## src/rtl/pc_branch_ctrl.sv

```systemverilog
// Fetch-PC generator with BEQ/BNE/JUMP redirect, fixed-length post-redirect
// flush window, one-cycle TAKEN pulse and a wrapping redirect counter.
module pc_branch_ctrl #(
  parameter logic [31:0] RESET_PC     = 32'h0000_0000,
  parameter int unsigned FLUSH_CYCLES = 2
) (
  input  logic        CLK,
  input  logic        RST_N,
  input  logic        STALL,
  input  logic        BR_VALID,
  input  logic        BR_TYPE,
  input  logic        JUMP,
  input  logic        BR_EQ,
  input  logic [31:0] BR_PC,
  input  logic [31:0] BR_IMM,
  output logic [31:0] PC,
  output logic        FLUSH,
  output logic        TAKEN,
  output logic [15:0] BR_CNT
);

  if (FLUSH_CYCLES < 1 || FLUSH_CYCLES > 7) begin : g_bad_flush_cycles
    $error("pc_branch_ctrl: FLUSH_CYCLES must be in 1..7");
  end

  localparam logic [2:0] FLUSH_LOAD = 3'(FLUSH_CYCLES);

  typedef enum logic {RUN, FLSH} state_e;

  state_e      state_q, state_d;
  logic [2:0]  cnt_q, cnt_d;
  logic [31:0] pc_q, pc_d;
  logic        flush_q, flush_d;
  logic        taken_q, taken_d;
  logic [15:0] brcnt_q, brcnt_d;

  logic        cond;
  logic        take;
  logic [31:0] target;
  logic [31:0] seq_pc;

  always_comb begin
    cond   = JUMP | (~BR_TYPE & BR_EQ) | (BR_TYPE & ~BR_EQ);
    take   = BR_VALID & (state_q == RUN) & cond;
    target = (BR_PC + BR_IMM) & ~32'h0000_0003;
    seq_pc = STALL ? pc_q : pc_q + 32'd4;
  end

  always_comb begin
    state_d = state_q;
    cnt_d   = cnt_q;
    pc_d    = seq_pc;
    flush_d = flush_q;
    taken_d = 1'b0;
    brcnt_d = brcnt_q;
    case (state_q)
      RUN: begin
        // A redirect wins over STALL: the target is loaded even when fetch is held.
        if (take) begin
          pc_d    = target;
          state_d = FLSH;
          cnt_d   = FLUSH_LOAD;
          flush_d = 1'b1;
          taken_d = 1'b1;
          brcnt_d = brcnt_q + 16'd1;
        end
      end
      FLSH: begin
        cnt_d = cnt_q - 3'd1;
        if (cnt_q == 3'd1) begin
          state_d = RUN;
          flush_d = 1'b0;
        end
      end
      default: state_d = RUN;
    endcase
  end

  always_ff @(posedge CLK or negedge RST_N) begin
    if (!RST_N) begin
      state_q <= RUN;
      cnt_q   <= '0;
      pc_q    <= RESET_PC;
      flush_q <= 1'b0;
      taken_q <= 1'b0;
      brcnt_q <= '0;
    end else begin
      state_q <= state_d;
      cnt_q   <= cnt_d;
      pc_q    <= pc_d;
      flush_q <= flush_d;
      taken_q <= taken_d;
      brcnt_q <= brcnt_d;
    end
  end

  assign PC     = pc_q;
  assign FLUSH  = flush_q;
  assign TAKEN  = taken_q;
  assign BR_CNT = brcnt_q;

endmodule

```

## config.mk

```make
export PLATFORM = ihp-sg13g2
export DESIGN_NAME = pc_branch_ctrl
export DESIGN_NICKNAME = d
export VERILOG_FILES = /design/src/rtl/pc_branch_ctrl.sv
export SDC_FILE = /design/constraint.sdc
export NUM_CORES = 1
export LEC_CHECK = 0
export BUFFER_PORTS_ARGS = -buffer_cell sg13g2_buf_1
export CELL_PAD_IN_SITES_DETAIL_PLACEMENT = 1
export CELL_PAD_IN_SITES_GLOBAL_PLACEMENT = 1
export CORE_MARGIN = 30
export CORE_UTILIZATION = 42
export CTS_BUF_LIST = sg13g2_buf_8
export DETAILED_ROUTE_END_ITERATION = 16
export HOLD_SLACK_MARGIN = 0.1
export PLACE_DENSITY_LB_ADDON = 0.1
export SLEW_MARGIN = 5
export SYNTH_ARGS = -nofsm -noshare
export SYNTH_HDL_FRONTEND = slang
export SYNTH_SLANG_ARGS = --single-unit
export TNS_END_PERCENT = 30
```

## constraint.sdc

```tcl
create_clock -name CLK -period 2.49 [get_ports CLK]
set_input_delay 0.249 -clock CLK [delete_from_list [all_inputs] [get_ports CLK]]
set_output_delay 0.249 -clock CLK [all_outputs]
set_load 0.01 [all_outputs]
```

-- Yosys cells after proc, flatten, opt, wreduce, memory -nomap -nowiden
Index checks and enable logic that the tools add are counted.
- bits in registers: 54
- logic and storage cells: 36
- output and inout port bits: 50
- input bits: 71
- bitwise operators: 9
- muxes and demuxes: 12
- add/sub/neg operators: 4
- reduce and logical (&&, ||, !) cells: 2
- eq/ne operators: 3
- operators with widths (kind ; number):
    32-bit two-way mux ; 3
    32-bit by 3-bit adder with 32-bit output, second input constant ; 1
    32-bit adder ; 1
    16-bit by 1-bit adder with 16-bit output, second input constant ; 1
    3-bit case mux with 2 select lines ; 1
    1-bit two-way mux ; 5
    1-bit AND ; 4
    1-bit case mux with 2 select lines ; 2
    2-bit AND reduction ; 2
    3-bit by 1-bit equality test with 1-bit output, second input constant ; 1
    3-bit two-way mux ; 1
    1-bit NOT ; 3
    3-bit by 1-bit subtractor with 3-bit output, second input constant ; 1
    2-bit by 1-bit inequality test with 1-bit output, second input constant ; 1
    2-bit inequality test, second input constant ; 1
    1-bit bitwise OR ; 2

-- Longest topological paths before layout
Gate-level depths: netlist (run 1).
- depth in word-level cells: 7
- mapped depth: 13
- gate-level depth less buffers: 12

-- Least setup slack after synthesis (run 1)
OpenSTA, ideal clock, no wires.
- path kind: input to register
- from: input STALL
- to: register pc_q[31], in the netlist PC[31]
- setup time: 0.138 ns
- arrival: 2.065 ns
- cell stages on the path: 12
- slack: 0.287 ns
- cell sequence: nand3b_1 > nor4_2 > nand4_1 > nor2_2 > and4_2 > nand3_1 > nor4_2 > and3_1 > nand3_1 > xnor2_1 > nor2_1 > nor4_1
- cells in the longest elaborated chain, start to end: 3
- ends and longest elaborated chain (item ; line ; text):
    start: declaration ; 9 ; input logic STALL,
    32-bit two-way mux (*) ; 46 ; seq_pc = STALL ? pc_q : pc_q + 32'd4;
    32-bit two-way mux ; 59 ; if (take) begin
    32-bit two-way mux (*) ; 56 ; case (state_q)
    via pc_d[31] ; 32 ; logic [31:0] pc_q, pc_d;
    end signal: assignment ; 90 ; pc_q <= pc_d;
    end: declaration ; 32 ;
Mark *: on every way through the listed nets, which the timed path passes. The rest lies on a longest branch.
A chain may end at the register's enable or synchronous reset.

-- Worst setup path in the final report (run 1)
- from: register pc_q[3], in the netlist PC[3]
- to: register pc_q[28], in the netlist PC[28]
- cells in the longest elaborated chain, start to end: 4
- ends and longest elaborated chain (item ; line):
    32-bit by 3-bit adder with 32-bit output (*) ; 46
    32-bit two-way mux (*) ; 46
    32-bit two-way mux ; 59
    32-bit two-way mux (*) ; 56
    via pc_d[28] ; 32
Marks and branches as above.

==> flow_metrics.py, run 1 <==
metrics = {
    "worst_setup_path": {
        "worstSetupStartpointType": "flop",
        "crit_path_cell_trace": "nand3b_1 -> nor4_2 -> nand4_1 -> nor2_2 -> and4_2 -> nand3_1 -> nor4_2 -> buf_1 -> nand4_1 -> or2_1 -> xor2_1 -> o21ai_1",
        "r2r_slack_ps": 300,
        "cp_slowest_stage_delay_ps": 240,
        "crit_start": "PC[3]",
        "critPathBufInv": 1,
        "cp_top_family": "simple AND/OR/NAND/NOR gates",
        "arrival_ps": 2230,
        "cp.required_ps": 2540,
        "crit_slowest_cell": "and4_2",
        "cp_max_fo": 5,
        "r2r-start": "PC[3]",
        "endpoint_kind": "flop",
        "path_class": "reg -> reg",
    },
    "power_and_ir_drop": {
        "p_seq_share_pct": 55.6,
        "p_int_w": 0.00222,
        "pwr-share-comb_pct": 29.3,
        "power_density_mw_per_mm2": 376,
        "worst_ir_drop_vdd_mv": 6.21,
        "pwr-share-clk_pct": 15.1,
        "netSwitchingPower_w": 0.000919,
        "p_sw_share_pct": 29.3,
        "p_leak_nw": 494,
    },
    "routing": {
        "post-route-drc-count": 0,
        "vias": 3854,
        "postRouteAntennaNets": 0,
        "drt_iter0_drc": 209,
        "routed_wl_um": 17500,
        "drt_pass1_iterations": 4,
        "wl_per_cell_um": 26.6,
        "avgViaCountPerCell": 5.85,
    },
    "floorplan": {
        "taps": 0,
        "coreArea_mm2": 0.0168,
        "chipWidth_um": 191,
        "rows": 34,
        "io_pins": 121,
        "start_util_pct": 42.9,
        "die_y_um": 191,
        "die-area_mm2": 0.0364,
    },
    "grt": {
        "antenna_found_initial": 0,
        "grt_max_degree": 9,
        "grt_pass1_wl_um": 26600,
        "grt_pass1_vias": 4013,
        "grt_overflow": 0,
        "grt_usage_pct": 6.38,
    },
    "synth": {
        "avgSynthCellArea_um2": 13.9,
        "yosys.area.top_type": "dfrbpq_1",
        "yosys.area.top_type_share_pct": 35.4,
        "synth_comb_area_leader": "simple AND/OR/NAND/NOR gates",
        "ys_ff_latch": 52,
        "synth_area_mm2": 0.00719,
        "synth-simple-area-share_pct": 23.0,
        "synthMuxAreaShare_pct": 0,
        "ys_seq_area_share_pct": 35.4,
        "synth-main-ff-cell": "dfrbpq_1",
        "synth-compound-area-share_pct": 15.6,
        "netlist_instances": 519,
        "yosysUniqueCellTypes": 27,
        "synth_xor_area_share_pct": 21.0,
        "yosys_warnings": 1,
        "synth.area.top_cells": "dfrbpq_1 35%, xnor2_1 15%, o21ai_1 7.1%, xor2_1 6.1%, nand2_1 5.9%",
    },
    "sta": {
        "rsz0062_at_grt": "no",
        "final_hold_viol_count": 0,
        "fin_skew_ps": 2.38,
        "tightest_slew_ps": 280,
        "finalSetupViolCount": 0,
        "drv_slew": 0,
        "drv_fanout": 0,
        "min_period_ps": 2190,
        "fin_crit_sh_pct": 87.8,
        "setup_tns_ps": 0,
        "maxSlewHeadroom_pct": 88.8,
        "fmax_ghz": 0.457,
    },
    "clock_tree": {
        "cts_buffers": 9,
        "post_cts_resized": 0,
        "clockBufferDepth": 2,
        "cts_root_buffer": "buf_8",
        "cts_tree": "built",
        "clock-sinks": 52,
        "clk_pin_slew_ps": 30,
        "cts_htree_levels": 3,
        "clk_latency_ps": 170,
    },
    "run_status": {
        "status": "finished, final reports clean",
    },
    "finish": {
        "layout.nets": 728,
        "layout_commonest_cell": "buf_1",
        "fin_area_mm2": 0.00835,
        "antenna_cells": 0,
        "final_cell_mix": "147 x buf_1, 74 x xnor2_1, 58 x nand2_1, 56 x o21ai_1, 52 x dfrbpq_1",
        "area_delta_synth_final_pct": 16.1,
        "drive_gt1_share_pct": 2.28,
    },
    "run": {
        "maxCapViolations": 0,
    },
    "place": {
        "numPortBuffers": 118,
        "place_congestion": 0.580,
        "place_area_mm2": 0.00809,
        "hpwl_um": 15200,
    },
    "min_path": {
        "hold_path_class": "reg -> reg",
        "hp-start": "BR_CNT[15]",
    },
}
==> worst register-to-register path, stage by stage (launching register included) <==
cell	delay [ps]
dfrbpq_1	220
nand3b_1	150
nor4_2	170
nand4_1	180
nor2_2	150
and4_2	240
nand3_1	160
nor4_2	160
buf_1	120
nand4_1	170
or2_1	150
xor2_1	100
o21ai_1	80
==> worst paths after layout <==
kind,end,cells after the start
max in group asynchronous,PC[25],4
min in group asynchronous,BR_CNT[6],1
worst max-delay path,PC[28],12
worst min register to register,BR_CNT[15],1
worst min-delay path,BR_CNT[15],1
worst max register to register,PC[28],12
==> area by class of cell <==
| class | count | area [um2] |
|---|---|---|
| Sequential cell | 52 | 2550 |
| Multi-Input combinational cell | 408 | 4280 |
| Fill cell | 1264 | 8430 |
| Tie cell | 2 | 14.5 |
| Clock inverter | 4 | 21.8 |
| Clock buffer | 9 | 212 |
| Inverter | 36 | 196 |
| Timing Repair Buffer | 148 | 1080 |
==> stage by stage <==
stage | hold WS, ps | instances | setup slack (ps) | power, W | utilization [%]
floorplan | 271 | 520 | 287 | 0.00228 | -
global placement | 273 | 643 | 143 | 0.00267 | 48.2
detailed placement | 271 | 643 | 30.6 | 0.00270 | 48.2
CTS | 282 | 656 | 110 | 0.00319 | 49.6
global route | 303 | 659 | 27.7 | 0.00334 | 49.8
finish | 278 | 659 | 304 | 0.00314 | 49.8
==> cell usage after synthesis, types with 3 or more instances <==
cell,number
xnor2_1,74
nand2_1,58
o21ai_1,56
dfrbpq_1,52
nor2_1,46
inv_1,36
a21oi_1,30
xor2_1,30
nand3_1,23
buf_1,22
nor3_1,14
a21o_1,12
a22oi_1,8
a221oi_1,7
nand4_1,7
or2_1,7
and3_1,6
nor2b_1,6
nor4_1,6
nand2b_1,4
nand3b_1,4
and2_1,3
==> state kept, by name (all words and copies together) (netlist names) <==
signal / count
cnt_q: 3
TAKEN: 1
BR_CNT: 16
PC: 30
FLUSH: 1
state_q: 1
==> power groups by stage <==
stage / Clock [W] / Combinational (W) / Sequential (W)
global placement: 0 / 0.000919 / 0.00175
global route: 0.000518 / 0.00104 / 0.00178
finish: 0.000474 / 0.000918 / 0.00174
CTS: 0.000489 / 0.000950 / 0.00175
detailed placement: 0 / 0.000942 / 0.00176
floorplan: 0 / 0.000506 / 0.00178
==> cells by family after synthesis <==
kind of cell | after synthesis
and+or+nand+nor | 191
AOI/OAI and AO/OA | 113
xor gates and xnor gates | 104
buffers and inverters | 58
DFF | 52
other | 1
==> layer usage <==
layer   track usage [%]  up-vias  share of wire, %  wire length (um)
Metal5                0        -                 0                 0
Metal4                0        0              0.86               151
Metal2             16.2     1755                54              9510
Metal1                -     2062                 -                 -
Metal3             9.98       37                45              7830
==> repair_timing <==
action / in CTS / in global routing
endpoints found under the setup margin: 0 / 3
hold buffers: 0 / 0
setup buffers: 0 / 3
(Power assumes the default switching activity.)
==> inputs of run 2 (changes only) <==
--- a/config.mk
+++ b/config.mk
@@ -9,7 +9,7 @@
 export CELL_PAD_IN_SITES_DETAIL_PLACEMENT = 1
 export CELL_PAD_IN_SITES_GLOBAL_PLACEMENT = 1
 export CORE_MARGIN = 30
-export CORE_UTILIZATION = 42
+export CORE_UTILIZATION = 45
 export CTS_BUF_LIST = sg13g2_buf_8
 export DETAILED_ROUTE_END_ITERATION = 16
 export HOLD_SLACK_MARGIN = 0.1
==> constraint.sdc (replaced) <==
create_clock -name CLK -period 2.7 [get_ports CLK]
set_input_delay 0.27 -clock CLK [delete_from_list [all_inputs] [get_ports CLK]]
set_output_delay 0.27 -clock CLK [all_outputs]
set_load 0.01 [all_outputs]
==> flow_metrics.py, run 2 (synthesis results as in run 1) <==
metrics = {
    "grt": {
        "grt_usage_pct": 6.90,
        "grt_max_degree": 9,
        "antenna_found_initial": 0,
        "grt_pass1_wl_um": 27300,
        "grt_pass1_vias": 4088,
        "grt_overflow": 0,
    },
    "sta": {
        "fmax_ghz": 0.404,
        "setup_tns_ps": 0,
        "fin_skew_ps": 3.61,
        "maxSlewHeadroom_pct": 88.8,
        "fin_crit_sh_pct": 91.7,
        "setup_slack_ps": 225,
        "min_period_ps": 2480,
        "drv_fanout": 0,
        "tightest_slew_ps": 281,
        "finalSetupViolCount": 0,
        "final_hold_viol_count": 0,
        "drv_slew": 0,
    },
    "place": {
        "hpwl_um": 15100,
        "place_area_mm2": 0.00806,
        "pre_cts_slack_ps": 38.1,
        "numPortBuffers": 118,
        "place_congestion": 0.546,
    },
    "worst_setup_path": {
        "r2r_cells": 12,
        "path_class": "reg -> reg",
        "r2r_slack_ps": 220,
        "worstSetupStartpointType": "flop",
        "crit_slowest_cell": "nor4_2",
        "cp_slowest_stage_delay_ps": 250,
        "arrival_ps": 2530,
        "endpoint_kind": "flop",
        "r2r-start": "PC[3]",
        "cp_max_fo": 5,
        "crit_path_cell_trace": "nand3b_1 -> nor4_2 -> nand4_1 -> nor2_2 -> and4_2 -> nand3_1 -> nor4_2 -> buf_1 -> nand4_1 -> or2_1 -> xor2_1 -> o21ai_1",
        "cp.required_ps": 2750,
        "rr_endpoint": "PC[28]",
    },
    "floorplan": {
        "io_pins": 121,
        "chipWidth_um": 186,
        "start_util_pct": 45.8,
        "rows": 33,
        "die-area_mm2": 0.0348,
        "die_y_um": 186,
        "taps": 0,
        "coreArea_mm2": 0.0157,
    },
    "power_and_ir_drop": {
        "p_leak_nw": 429,
        "worst_ir_drop_vdd_mv": 6.72,
        "power_density_mw_per_mm2": 348,
    },
    "finish": {
        "layout_commonest_cell": "buf_1",
        "final_cell_mix": "144 x buf_1, 74 x xnor2_1, 58 x nand2_1, 56 x o21ai_1, 52 x dfrbpq_1",
        "fin_area_mm2": 0.00832,
        "antenna_cells": 0,
        "area_delta_synth_final_pct": 15.7,
        "layout.nets": 724,
        "drive_gt1_share_pct": 2.14,
        "largest_reg_flops": 30,
    },
    "min_path": {
        "worst_hold_path.endpoint": "BR_CNT[15]",
        "hold_path_class": "reg -> reg",
        "hp-start": "BR_CNT[15]",
        "min_path_cells": 1,
    },
    "clock_tree": {
        "post_cts_resized": 0,
        "clock-sinks": 52,
        "cts_root_buffer": "buf_8",
        "cts_htree_levels": 3,
        "cts_buffers": 9,
        "clockBufferDepth": 2,
        "clk_latency_ps": 180,
        "cts_tree": "built",
        "clk_pin_slew_ps": 30,
    },
    "routing": {
        "routed_wl_um": 17800,
        "postRouteAntennaNets": 0,
        "vias": 3785,
        "drt_iter0_drc": 160,
        "post-route-drc-count": 0,
        "avgViaCountPerCell": 5.78,
        "drt_pass1_iterations": 4,
        "wl_per_cell_um": 27.1,
    },
    "run": {
        "maxCapViolations": 0,
    },
    "run_status": {
        "status": "finished, final reports clean",
    },
}
run 2: cell count changes in the layout (fill, tap and decap cells not counted), sizes merged:
cell	previous run	this run
buf	157	153
run 2: metrics by stage:
stage	instances	hold slack (ps)	total power (W)	utilization, %
4_1_cts	652	285	0.00294	52.9
2_1_floorplan	520	271	0.00211	-
5_1_grt	655	302	0.00308	53.0
6_report	655	277	0.00290	53.0
3_3_place_gp	639	272	0.00245	51.4
3_5_place_dp	639	274	0.00249	51.4
run 2: cell type report:
cell class / instances / area, um2
clock inverters: 4 / 21.8
repair buffers: 144 / 1050
flip-flops and latches: 52 / 2550
clock buffers: 9 / 212
tie cells: 2 / 14.5
fillers: 1169 / 7370
multi-input cells: 408 / 4280
inverters: 36 / 196
run 2: routing by layer:
| metal | global-route usage [%] | wire [um] |
|---|---|---|
| Metal5 | 0 | 0 |
| Metal4 | 0 | 182 |
| Metal3 | 10.5 | 7650 |
| Metal2 | 17.9 | 9940 |
run 2: worst max-delay path by stage:
stage                     startpoint     end  cells after the start
after floorplan                STALL  PC[31]                     12
after global placement         STALL  PC[31]                     13
after detailed placement       STALL  PC[31]                     13
after CTS                      PC[3]  PC[31]                     12
after global routing           PC[3]  PC[31]                     12
final                          PC[3]  PC[28]                     12
run 2: timing repair:
| action | 4_1_cts | 5_1_grt |
|---|---|---|
| endpoints found under the setup margin | 0 | 1 |
| setup buffers | 0 | 3 |
| hold buffers | 0 | 0 |
run 2: worst max-delay path, delay by kind of cell, from the launching register on:
kind                   cells  cell delay (ps)
XOR/XNOR                   1              100
AO/OA/AOI/OAI              1               80
AND/OR/NAND/NOR            9             1820
buffers and inverters      1              140
flip-flops                 1              230
run 2: report_power, final:
part           switching, W  total [W]  internal (W)
sequential         0.000181    0.00161       0.00143
combinational      0.000483   0.000841      0.000358
clock              0.000192   0.000442      0.000250
==> inputs of run 3 (changes only) <==
--- a/config.mk
+++ b/config.mk
@@ -12,7 +12,9 @@
 export CORE_UTILIZATION = 45
 export CTS_BUF_LIST = sg13g2_buf_8
 export DETAILED_ROUTE_END_ITERATION = 16
+export GPL_TIMING_DRIVEN = 0
 export HOLD_SLACK_MARGIN = 0.1
+export MAX_ROUTING_LAYER = Metal4
 export PLACE_DENSITY_LB_ADDON = 0.1
 export SLEW_MARGIN = 5
 export SYNTH_ARGS = -nofsm -noshare
==> flow_metrics.py, run 3 (synthesis results as in run 1) <==
metrics = {
    "routing": {
        "top_layer": "Metal4",
        "post-route-drc-count": 0,
        "drt_pass1_iterations": 4,
        "vias": 3855,
        "wl_per_cell_um": 27.3,
        "drt_iter0_drc": 162,
        "routed_wl_um": 17900,
        "wl_metal3_um": 7890,
        "avgViaCountPerCell": 5.87,
        "wl_metal2_um": 9780,
        "postRouteAntennaNets": 0,
        "wl_metal4_um": 237,
    },
    "power_and_ir_drop": {
        "netSwitchingPower_w": 0.000859,
        "p_int_w": 0.00204,
        "p_seq_share_pct": 55.4,
        "p_sw_share_pct": 29.6,
        "pwr-share-comb_pct": 29.7,
        "worst_ir_drop_vdd_mv": 5.48,
        "p_leak_nw": 426,
        "pwr-share-clk_pct": 14.9,
        "p_total_w": 0.00290,
        "power_density_mw_per_mm2": 348,
    },
    "worst_setup_path": {
        "worstSetupStartpointType": "flop",
        "arrival_ps": 2500,
        "cp_max_fo": 5,
        "path_class": "reg -> reg",
        "endpoint_kind": "flop",
        "r2r-start": "PC[3]",
        "cp.required_ps": 2730,
        "crit_start": "PC[3]",
    },
    "min_path": {
        "hold_path_class": "reg -> reg",
        "hp-start": "BR_CNT[15]",
    },
    "grt": {
        "grt_max_degree": 9,
        "grt_pass1_wl_um": 27000,
        "antenna_found_initial": 0,
        "grt_pass1_vias": 4047,
        "grt_overflow": 0,
        "grt_usage_pct": 9.52,
    },
    "sta": {
        "min_period_ps": 2470,
        "drv_fanout": 0,
        "setup_tns_ps": 0,
        "rsz0062_at_grt": "no",
        "fmax_ghz": 0.405,
        "fin_crit_sh_pct": 91.4,
        "setup_slack_ps": 232,
        "maxSlewHeadroom_pct": 84.7,
        "drv_slew": 0,
        "fin_skew_ps": 2.05,
        "finalSetupViolCount": 0,
        "final_hold_viol_count": 0,
        "tightest_slew_ps": 384,
    },
    "floorplan": {
        "chipWidth_um": 186,
        "die_y_um": 186,
        "coreArea_mm2": 0.0157,
        "rows": 33,
        "taps": 0,
        "io_pins": 121,
        "start_util_pct": 45.8,
        "die-area_mm2": 0.0348,
    },
    "clock_tree": {
        "cts_htree_levels": 3,
        "cts_hold_buffers": 0,
        "post_cts_resized": 0,
        "clk_latency_ps": 170,
        "clockBufferDepth": 2,
        "clock-sinks": 52,
        "cts_setup_buffers": 0,
        "clk_pin_slew_ps": 30,
        "cts_root_buffer": "buf_8",
        "cts_buffers": 9,
        "cts_tree": "built",
    },
    "finish": {
        "drive_gt1_share_pct": 2.13,
        "area_delta_synth_final_pct": 15.9,
        "final_cell_mix": "146 x buf_1, 74 x xnor2_1, 58 x nand2_1, 56 x o21ai_1, 52 x dfrbpq_1",
        "antenna_cells": 0,
        "largest_reg_flops": 30,
        "layout.nets": 726,
        "fin_area_mm2": 0.00833,
        "layout_commonest_cell": "buf_1",
    },
    "place": {
        "place_congestion": 0.679,
        "hpwl_um": 15300,
        "place_area_mm2": 0.00808,
        "numPortBuffers": 106,
        "pre_cts_slack_ps": 32.9,
    },
    "run_status": {
        "status": "finished, final reports clean",
    },
    "run": {
        "maxCapViolations": 0,
    },
}
-- run 3: cell count changes in the layout (fill, tap and decap cells not counted) --
cell | previous run | this run
buf_1 | 144 | 146
-- run 3: path summary, 6_finish.rpt --
check / endpoint / slack, ps / depth (start not counted)
setup / recovery: PC[31] / 230 / 12
max in group asynchronous: BR_CNT[1] / 1620 / 4
setup reg to reg: PC[31] / 230 / 12
hold reg to reg: BR_CNT[15] / 280 / 1
hold / removal: BR_CNT[15] / 280 / 1
min in group asynchronous: PC[25] / 460 / 2
-- run 3: per-layer routing --
metal | vias up | track usage, %
Metal5 | - | -
Metal4 | 0 | 0.103
Metal3 | 35 | 11.0
Metal2 | 1760 | 17.1
Metal1 | 2060 | -
-- run 3: final cells by class --
class	instances	area, um2
timing repair buffer	124	900
clock buffer	9	212
sequential	52	2550
multi-input combinational	408	4280
clock inverter	4	21.8
buffer	22	160
inverter	36	196
tie	2	14.5
fill	1175	7350
-- run 3: power groups by stage --
stage          combinational, W  clock (W)  sequential, W
6_report               0.000861   0.000434        0.00161
5_1_grt                0.000970   0.000471        0.00164
4_1_cts                0.000884   0.000447        0.00161
3_5_place_dp           0.000880          0        0.00162
3_3_place_gp           0.000838          0        0.00161
2_1_floorplan          0.000467          0        0.00164
-- run 3: per-stage QoR --
step	hold WS (ps)	instances	utilization, %
after floorplan	271	520	-
after global placement	273	626	50.8
after detailed placement	272	642	51.5
after CTS	283	655	53.0
after global routing	292	657	53.1
final	277	657	53.1
-- run 3: critical path: stages (launching register included) --
cell and delay (ps):
dfrbpq_1 230, nand3b_1 210, nor4_2 250, nand4_1 270, nor2_2 140, and4_2 240
nand3_1 190, nor4_2 210, and3_1 210, nand3_1 110, xnor2_1 90, nor2_1 50
nor4_1 140
